===== config.mk =====
export PLATFORM = ihp-sg13g2
export DESIGN_NAME = and_share_arbiter
export DESIGN_NICKNAME = d
export VERILOG_FILES = /design/src/rtl/and_share_arbiter.sv
export SDC_FILE = /design/constraint.sdc
export NUM_CORES = 1
export LEC_CHECK = 0
export CAP_MARGIN = 20
export CORE_MARGIN = 20
export CORE_UTILIZATION = 35
export DETAILED_ROUTE_END_ITERATION = 10
export DONT_BUFFER_PORTS = 1
export PLACE_DENSITY_LB_ADDON = 0.15
export SYNTH_ARGS = -nofsm -noshare
export SYNTH_HDL_FRONTEND = slang
export SYNTH_SLANG_ARGS = --single-unit

===== constraint.sdc =====
create_clock -name clk -period 1.6 [get_ports clk]
set_clock_uncertainty 0.05 [all_clocks]
set_input_delay 0.32 -clock clk [delete_from_list [all_inputs] [get_ports clk]]
set_output_delay 0.32 -clock clk [all_outputs]
set_load 0.005 [all_outputs]

===== src/rtl/and_share_arbiter.sv =====
// and_share_arbiter: round-robin arbiter sharing one registered N-bit AND unit among NUM_REQ requesters
// ports: clk, rst_n (async, active-low); req_valid/req_ready/req_a/req_b per-requester request channel;
//        rsp_valid/rsp_ready/rsp_data/rsp_id response channel; busy (state != IDLE); done_cnt (completed responses)
module and_share_arbiter #(
  parameter int N = 5,
  parameter int NUM_REQ = 4,
  parameter int ID_W = ($clog2(NUM_REQ) > 0) ? $clog2(NUM_REQ) : 1,
  parameter int CNT_W = 8
) (
  input  logic                 clk,
  input  logic                 rst_n,
  input  logic [NUM_REQ-1:0]   req_valid,
  output logic [NUM_REQ-1:0]   req_ready,
  input  logic [NUM_REQ*N-1:0] req_a,
  input  logic [NUM_REQ*N-1:0] req_b,
  output logic                 rsp_valid,
  input  logic                 rsp_ready,
  output logic [N-1:0]         rsp_data,
  output logic [ID_W-1:0]      rsp_id,
  output logic                 busy,
  output logic [CNT_W-1:0]     done_cnt
);
  localparam logic [1:0] IDLE = 2'd0, EXEC = 2'd1, RESP = 2'd2;
  logic [1:0] state;
  logic [ID_W-1:0] rr_ptr, win, op_id;
  logic [N-1:0] op_a, op_b;
  logic any;
  // scan from the farthest offset down so the requester closest to rr_ptr wins
  always_comb begin
    win = '0;
    for (int k = NUM_REQ - 1; k >= 0; k--)
      if (req_valid[(int'(rr_ptr) + k) % NUM_REQ]) win = ID_W'((int'(rr_ptr) + k) % NUM_REQ);
  end
  assign any = |req_valid;
  assign req_ready = (state == IDLE && any) ? NUM_REQ'(1) << win : '0;
  assign busy = state != IDLE;
  always_ff @(posedge clk or negedge rst_n) begin
    if (!rst_n) begin
      state <= IDLE;
      rr_ptr <= '0;
      op_a <= '0;
      op_b <= '0;
      op_id <= '0;
      rsp_valid <= 1'b0;
      rsp_data <= '0;
      rsp_id <= '0;
      done_cnt <= '0;
    end else begin
      case (state)
        IDLE: if (any) begin
          op_a <= req_a[win*N +: N];
          op_b <= req_b[win*N +: N];
          op_id <= win;
          state <= EXEC;
        end
        EXEC: begin
          rsp_data <= op_a & op_b;
          rsp_id <= op_id;
          rsp_valid <= 1'b1;
          state <= RESP;
        end
        RESP: if (rsp_ready) begin
          rsp_valid <= 1'b0;
          rr_ptr <= (rsp_id == ID_W'(NUM_REQ - 1)) ? '0 : rsp_id + 1'b1;
          done_cnt <= done_cnt + 1'b1;
          state <= IDLE;
        end
        default: state <= IDLE;
      endcase
    end
  end
endmodule


After elaboration in Yosys (flattened, before gate mapping)
Cells that the tools add are included.
{"block": "totals", "reg_bits": 32, "inputBits": 47, "out_inout_bits": 21, "elab_cells": 65}
{"block": "op_classes", "addsub": 5, "multipliers": 1, "order_cmp": 4, "eq_ne": 5, "n_shift": 3, "n_mux": 22, "bitwise_logic": 4, "reduce_logical": 12}
{"operator": "20-bit by 6-bit indexed part select with 5-bit output", "count": 2}
{"operator": "2-bit two-way mux", "count": 7}
{"operator": "3-bit by 4-bit < comparator with 1-bit output (second input constant)", "count": 3}
{"operator": "8-bit by 1-bit adder with 8-bit output (second input constant)", "count": 1}
{"operator": "1-bit binary-select mux with 2-bit select", "count": 4}
{"operator": "1-bit two-way mux", "count": 8}
{"operator": "2-bit AND reduction", "count": 4}
{"operator": "2-bit case mux with 3 select lines", "count": 1}
{"operator": "2-bit OR reduction", "count": 3}
{"operator": "5-bit bitwise AND", "count": 1}
{"operator": "2-bit by 3-bit multiplier with 5-bit output (second input constant)", "count": 1}
{"operator": "2-bit by 1-bit adder with 2-bit output (second input constant)", "count": 2}
{"operator": "2-bit adder (second input constant)", "count": 2}
{"operator": "2-bit equality test (second input constant)", "count": 2}
{"operator": "4-bit two-way mux", "count": 1}
{"operator": "2-bit inequality test (second input constant)", "count": 2}
{"operator": "2-bit nonzero test", "count": 2}
{"operator": "4-bit OR reduction", "count": 1}
{"operator": "1-bit by 2-bit left shift with 4-bit output (first input constant)", "count": 1}
{"operator": "1-bit bitwise AND (first input constant)", "count": 3}
{"operator": "2-bit by 3-bit < comparator with 1-bit output (second input constant)", "count": 1}
{"operator": "2-bit by 1-bit equality test with 1-bit output (second input constant)", "count": 1}
{"operator": "2-bit logical NOT", "count": 1}
{"operator": "1-bit case mux with 2 select lines", "count": 1}
{"operator": "1-bit logical AND", "count": 1}

Depth between registers and ports, before layout
Gate-level depths: netlist of run 1.
{"block": "logic_depth", "depth_word": 12, "mapped_depth": 7, "ltp_nobuf": 6}

Worst setup path before layout of run 1
OpenSTA, ideal clock, no wires.
{"block": "synth_path", "path_kind": "in2out", "startpoint": "input req_valid[2]", "endpoint": "output req_ready[0]", "arrival_time_ps": 862, "t_required_ps": 1230, "slack_ps": 368, "path_stages": 6, "n_path_buf": 1, "path_cell_list": "or4_1 nand2_2 inv_2 o21ai_1 buf_2 nor2_1"}
{"block": "synth_via", "elab_chain_cells": 9, "word_cells_on_any_way": 19, "cone_classes": "shift: 1; mux: 16; reduce/logical: 2"}
{"element": "start: declaration", "line_no": "12", "rtl": "input logic [NUM_REQ-1:0] req_valid,"}
{"element": "1-bit binary-select mux with 2-bit select", "line_no": "32", "rtl": "if (req_valid[(int'(rr_ptr) + k) % NUM_REQ]) win = ID_W'((int'(rr_ptr) + k) % NUM_REQ);"}
{"element": "1-bit two-way mux (not written as such) (2 in series)", "line_no": "32"}
{"element": "2-bit two-way mux (4 in series)", "line_no": "32"}
{"element": "1-bit by 2-bit left shift with 4-bit output", "line_no": "35", "rtl": "assign req_ready = (state == IDLE && any) ? NUM_REQ'(1) << win : '0;"}
{"element": "4-bit two-way mux *", "line_no": "35"}
{"element": "end: declaration", "line_no": "13", "rtl": "output logic [NUM_REQ-1:0] req_ready,"}
Mark *: on every way between the ends. The rest lies on a longest branch, timed or not. The select of a mux whose other input is x is not followed.

Worst setup path after layout of run 1
{"block": "layout_path", "startpoint": "register rr_ptr[1]", "endpoint": "output req_ready[2]"}
{"block": "layout_via", "elab_chain_cells": 10, "word_cells_on_any_way": 20, "cone_classes": "add/sub: 3; shift: 1; mux: 16"}
{"element": "start: declaration", "line_no": "25", "rtl": "logic [ID_W-1:0] rr_ptr, win, op_id;"}
{"element": "start signal: assignment", "line_no": "64", "rtl": "rr_ptr <= (rsp_id == ID_W'(NUM_REQ - 1)) ? '0 : rsp_id + 1'b1;"}
{"element": "2-bit adder", "line_no": "32"}
{"element": "1-bit binary-select mux with 2-bit select", "line_no": "32"}
{"element": "1-bit two-way mux (not written as such) (2 in series)", "line_no": "32"}
{"element": "2-bit two-way mux (3 in series)", "line_no": "32"}
{"element": "2-bit two-way mux *", "line_no": "32"}
{"element": "1-bit by 2-bit left shift with 4-bit output *", "line_no": "35"}
{"element": "4-bit two-way mux *", "line_no": "35"}
Marks and branches as above.

==> results of run 1 <==
per-layer routing:
metal,up-vias,global-route usage (%),wire [um]
Metal5,-,0,0
Metal4,0,0.0267,41
Metal3,10,8.52,3120
Metal2,639,12.9,3350
Metal1,689,-,-
cell usage in the layout, fill, tap and decap left out:
master,Yosys,layout
xor2_1,3,3
nor2b_1,1,1
and2_1,12,12
buf_2,4,2
inv_2,1,1
nand4_1,1,1
dfrbpq_1,32,31
o21ai_1,14,14
nand3_1,4,4
nand2_1,27,27
nand2b_1,4,4
mux2_1,2,2
nand3b_1,3,3
or2_1,3,3
nor2_1,8,8
or3_1,1,1
or4_1,1,1
buf_1,4,15
a221oi_1,20,20
buf_4,0,9
dfrbpq_2,0,1
inv_1,15,15
xnor2_1,6,6
nand2_2,1,1
nand2b_2,1,1
a21oi_1,12,12
final timing paths:
path	from	end	slack (ns)	cells after the start
min in group asynchronous	rst_n	rsp_id[1]	0.15	0
max reg2reg	rr_ptr[1]	op_a[4]	0.24	6
max in group asynchronous	rst_n	done_cnt[0]	1.32	0
min	rsp_ready	state[1]	0.12	1
min reg2reg	op_id[0]	op_id[0]	0.24	2
max	rr_ptr[1]	req_ready[2]	0.10	4
sequential cells by signal (all words and copies together), names as in the netlist:
name	cells
done_cnt	8
op_a	5
op_b	5
op_id	2
rr_ptr	2
rsp_data	5
rsp_id	2
rsp_valid	1
state	2
worst max-delay path, delay by kind of cell, from the launching register on:
family           cells  cell delay, ns
DFF                  1            0.21
and+or+nand+nor      4            0.70
logic make-up after synthesis:
group                     after synthesis  synth area share, %
AOI/OAI and AO/OA                      46                 17.3
xor gates and xnor gates                9                 4.30
buffers and inverters                  26                 6.63
DFF                                    32                 51.6
muxes                                   2                 1.20
and+or+nand+nor                        67                 18.9
synth_stat cells (all sizes together):
| cell | instances |
|---|---|
| nand3b | 3 |
| a21oi | 12 |
| nor2b | 1 |
| xor2 | 3 |
| inv | 16 |
| nand3 | 4 |
| nand4 | 1 |
| and2 | 12 |
| nor2 | 8 |
| xnor2 | 6 |
| nand2 | 28 |
| nand2b | 5 |
| o21ai | 14 |
| or4 | 1 |
| a221oi | 20 |
| dfrbpq | 32 |
| buf | 10 |
| or3 | 1 |
| mux2 | 2 |
| or2 | 3 |
power by group through the flow:
stage / Clock (mW) / Sequential, mW / Combinational (mW)
finish: 0.384 / 1.73 / 0.712
global route: 0.419 / 1.77 / 0.806
CTS: 0.394 / 1.74 / 0.689
detailed placement: 0 / 1.75 / 0.688
global placement: 0 / 1.74 / 0.671
floorplan: 0 / 1.68 / 0.581
what timing repair did:
action	4_1_cts	5_1_grt
gates resized for setup	0	2
setup buffers	0	4
hold buffers	0	0
setup endpoints to repair	0	4
layout make-up:
class                      instances  area, um2
clock buffer                       9        131
sequential                        32       1570
multi-input combinational        124       1270
fill                             517       4870
inverter                          16       88.9
timing repair buffer              17        127
==> results by group, run 1 <==
Drt
  – Drt pass-1 iters: 4
  – Antenna viol nets, final: 0
  – Routed wire length: 6510 um
  – Initial DRC Count: 46
  – Drt drc: 0
  – DR vias: 1338
  – Routed WL per cell: 32.9 um
  – Via-per-instance ratio: 6.76

Power
  – Switch Pwr: 0.754 mW
  – Pint: 2.07 mW
  – Sequential power share: 61.3%
  – PwrDens: 889 nW/um2
  – Total power: 2.83 mW
  – Leakage Power: 316 nW
  – Combinational power share: roughly a quarter
  – Worst vdd ir: 5.29 mV
  – Clock power frac: a little over an eighth
  – Switch share: between 20% and 30%

Timing
  – Worst setup margin: 0.104 ns
  – # setup viols final: 0
  – Final worst path period share: 93.5%
  – TNS Setup: 0 ns
  – RSZ-0062 raised after global routing: no
  – Slew @ Worst Pin: 0.325 ns
  – Slew Limit Fails: 0
  – Fmax: roughly 0.67 GHz
  – Worst slew margin: 87.0%
  – Tmin final: 1.50 ns
  – Max-fanout violation count: 0
  – Hold Fails Final Rpt: 0
  – Hold slack: about 0.12 ns

Worst setup path
  – Critical path required time: approximately 1.2 ns
  – Critical path arrival: about 1.1 ns
  – Crit path cell chain: nand2b_1 -> nand3_1 -> nor2b_1 -> nor2_1
  – Worst-path cell with the longest stage delay: nor2b_1
  – Critical Path End Type: output pin
  – Startpoint Class: flip-flop
  – Crit path largest cell delay: 0.33 ns
  – CP max FO: 8
  – WS Path Type: flip-flop to output pin

Die
  – IO Pins: 68
  – Initial Utilization: approximately 38%
  – Die extent in x: ~130 um
  – Well Taps: 0
  – CORE AREA: 8050 um2
  – Die Area: 17700 um2
  – DIE HEIGHT: 133 um
  – Cell Rows: 23

Hold path
  – Worst min path class: input pin to flip-flop

Placed design
  – Pre-CTS WS: roughly 0.18 ns
  – Inst Count DP: 185
  – Final HPWL DP: 5280 um
  – Area of placed instances: between 3000 and 4000 um2
  – RD Place Congestion: 0.605
  – PortBufs: 0

Clocking
  – Sink Count: 32
  – Root buf cell: buf_4
  – Worst-path clk slew: roughly 0.04 ns
  – H-tree depth: 3
  – Worst-Skew Late Latency: between 0.2 and 0.25 ns
  – Clock Tree Buf Depth: 2
  – Num CTS Buffers: 9
  – CTS tree: done

Final layout
  – # diodes: 0
  – Final #Nets: around 250
  – Area growth syn-to-layout: 4.84%
  – Layout cell share with drive strength beyond 1: 7.58%
  – Core Util, Final: about two fifths
  – Non-Filler Instances: 198
  – Final Cell Area: 3180 um2

Global route
  – GRT overflow: 0
  – Initial antenna violation count: 0
  – Pin count of the biggest net entering global routing: 33
  – Tot GR Track Use: 5.22%
  – Vias in the first global route: 1347
  – First-pass GRT wire length: 9640 um

Logic synthesis
  – FF+latch count, synth: 32
  – Post-synth top area cell: dfrbpq_1
  – Yosys warns: 1
  – Ranking of synthesized cells by area: dfrbpq_1, a221oi_1, nand2_1
  – Average size of a mapped cell: approximately 17 um2
  – Post-synth top area share: 51.6%
  – Distinct cells, synth: 25
  – Mapped Cells: 182
  – Post-Syn Nets: around 230
  – Sequential element share of the synthesized area: 51.6%
  – Mapped Area: 3040 um2

Job
  – Max-Cap Viols: 0

Run status
  – Status: complete, no violations
No activity file was read; power rests on OpenSTA's default activity.
==> run 2: changes to the inputs <==
- BUFFER_PORTS_ARGS: unset -> -buffer_cell sg13g2_buf_2
- DONT_BUFFER_PORTS: 1 -> unset
==> results by group, run 2 (synthesis gave the netlist of run 1 again) <==
Power
  – PwrDens: 776 nW/um2 (was 889 nW/um2)
  – Leakage Power: 282 nW (was 316 nW)
  – Worst vdd ir: 6.51 mV (was 5.29 mV)

Timing
  – Hold Fails Final Rpt: 0 (unchanged)
  – Slew @ Worst Pin: 0.240 ns (was 0.325 ns)
  – TNS Setup: 0 ns (unchanged)
  – Fmax: 0.684 GHz (was 0.669 GHz)
  – Tmin final: 1.46 ns (was 1.50 ns)
  – Max-fanout violation count: 0 (unchanged)
  – Worst slew margin: 90.4% (was 87.0%)
  – Final worst path period share: 91.4% (was 93.5%)
  – Slew Limit Fails: 0 (unchanged)
  – # setup viols final: 0 (unchanged)
  – RSZ-0062 raised after global routing: no (unchanged)

Final layout
  – Layout cell share with drive strength beyond 1: 31.3% (was 7.58%)
  – Largest register FFs: 8 (unchanged)
  – Area growth syn-to-layout: 25.8% (was 4.84%)
  – Top reg by flops: done_cnt (unchanged)
  – Core Util, Final: 47.4% (was 39.5%)
  – # diodes: 0 (unchanged)
  – Most frequent cells in the layout: buf_2, dfrbpq_1, nand2_1, a221oi_1, buf_1 (was dfrbpq_1, nand2_1, a221oi_1, inv_1, buf_1)
  – Final #Nets: 317 (was 247)
  – Commonest non-fill, non-tap cell in the layout: buf_2 (was dfrbpq_1)

Clocking
  – Worst-Skew Late Latency: 0.22 ns (about the same)
  – CTS tree: done (unchanged)
  – H-tree depth: 3 (unchanged)
  – Clock Tree Buf Depth: 2 (unchanged)
  – Root buf cell: buf_4 (unchanged)
  – Worst-path clk slew: 0.04 ns (about the same)
  – Num CTS Buffers: 9 (unchanged)
  – Hold-fix buffers at CTS: 0 (unchanged)
  – Sink Count: 32 (unchanged)

Global route
  – Pin count of the biggest net entering global routing: 9 (was 33)
  – First-pass GRT wire length: 10300 um (was 9640 um)
  – GRT overflow: 0 (unchanged)
  – Initial antenna violation count: 0 (unchanged)
  – Vias in the first global route: 1640 (was 1347)
  – Tot GR Track Use: 5.41% (was 5.22%)

Placed design
  – RD Place Congestion: 0.592 (was 0.605)
  – PortBufs: 67 (was 0)
  – Final HPWL DP: 5570 um (was 5280 um)

Worst setup path
  – Worst-path cell with the longest stage delay: dfrbpq_1 (was nor2b_1)
  – WS Path Type: flip-flop to output pin (unchanged)
  – FF-to-FF setup slack: 0.33 ns (was 0.24 ns)
  – Worst setup path startpoint: rr_ptr[1] (unchanged)
  – Crit path cell chain: nand2b_1 -> nand3_1 -> or3_2 -> nor2_1 -> buf_2 (was nand2b_1 -> nand3_1 -> nor2b_1 -> nor2_1)
  – CP max FO: 8 (unchanged)
  – Critical Path End Type: output pin (unchanged)
  – Startpoint Class: flip-flop (unchanged)
  – Crit path largest cell delay: 0.25 ns (was 0.33 ns)
  – Critical path arrival: 1.09 ns (was 1.13 ns)
  – Critical path required time: 1.23 ns (about the same)
  – Origin of the critical flop-to-flop path: rr_ptr[1] (unchanged)

Drt
  – Drt pass-1 iters: 4 (unchanged)
  – DRT Metal2 WL: 3470 um (was 3350 um)
  – Metal3 wire len: 3260 um (was 3120 um)
  – Via-per-instance ratio: 5.55 (was 6.76)
  – Drt drc: 0 (unchanged)
  – Initial DRC Count: 53 (was 46)
  – WL Metal4: 15 um (was 41 um)
  – Max layer used: Metal4 (unchanged)
  – Antenna viol nets, final: 0 (unchanged)
  – Routed wire length: 6740 um (was 6510 um)
  – Routed WL per cell: 25.2 um (was 32.9 um)
  – DR vias: 1487 (was 1338)

Job
  – Max-Cap Viols: 0 (unchanged)

Die
  – DIE HEIGHT: 133 um (unchanged)
  – Die extent in x: 133 um (unchanged)
  – Die Area: 17700 um2 (unchanged)
  – IO Pins: 68 (unchanged)
  – Cell Rows: 23 (unchanged)
  – CORE AREA: 8050 um2 (unchanged)
  – Initial Utilization: 37.7% (unchanged)
  – Well Taps: 0 (unchanged)

Run status
  – Status: complete, no violations (unchanged)

Hold path
  – Min-delay src: rsp_ready (unchanged)
  – Worst min path class: input pin to flip-flop (unchanged)
-- run 2: changes by cell type in the layout (fill, tap and decap cells not counted), sizes merged --
cell  delta
buf     +70
-- run 2: report_power, final --
| group | internal [mW] | switching, mW | total [mW] |
|---|---|---|---|
| logic | 0.428 | 0.447 | 0.875 |
| registers | 1.55 | 0.154 | 1.71 |
| clock network | 0.205 | 0.175 | 0.381 |
| total | 2.18 | 0.776 | 2.96 |
-- run 2: cell type report --
type | instances | area, um2
fill | 506 | 4240
sequential | 32 | 1570
multi-input combinational | 124 | 1270
timing repair buffer | 87 | 758
clock buffer | 9 | 131
inverter | 16 | 88.9
-- run 2: path summary, 6_finish.rpt --
check / end / depth (start not counted)
worst max-delay path: req_ready[2] / 5
worst min-delay path: state[1] / 2
worst max register to register: op_a[3] / 6
worst min register to register: done_cnt[7] / 1
max in group asynchronous: op_a[2] / 2
min in group asynchronous: op_id[0] / 1
-- run 2: worst max-delay path, delay by kind of cell, from the launching register on --
kind	cells	cell delay, ns
buf+inv	1	0.10
simple gates	4	0.53
flops	1	0.25
-- run 2: repair_timing --
action                                  4_1_cts  5_1_grt
endpoints found under the setup margin        0        3
resized for setup                             0        2
setup buffers                                 0        2
-- run 2: metal layers --
metal,GRT usage [%],up-vias
Metal1,-,827
Metal2,12.7,655
Metal3,9.36,5
Metal4,0,0
Metal5,0,-
-- run 2: through the flow --
step           power [mW]  instance area (um2)  setup slack, ns  hold WS [ns]  cells
2_1_floorplan        2.26                 3040            0.368         0.212    182
3_3_place_gp         2.59                 3670            0.138         0.220    257
3_5_place_dp         2.60                 3670            0.145         0.222    257
4_1_cts              2.98                 3800           0.0432         0.197    266
5_1_grt              3.16                 3820         0.000789         0.193    268
6_report             2.96                 3820            0.137         0.206    268
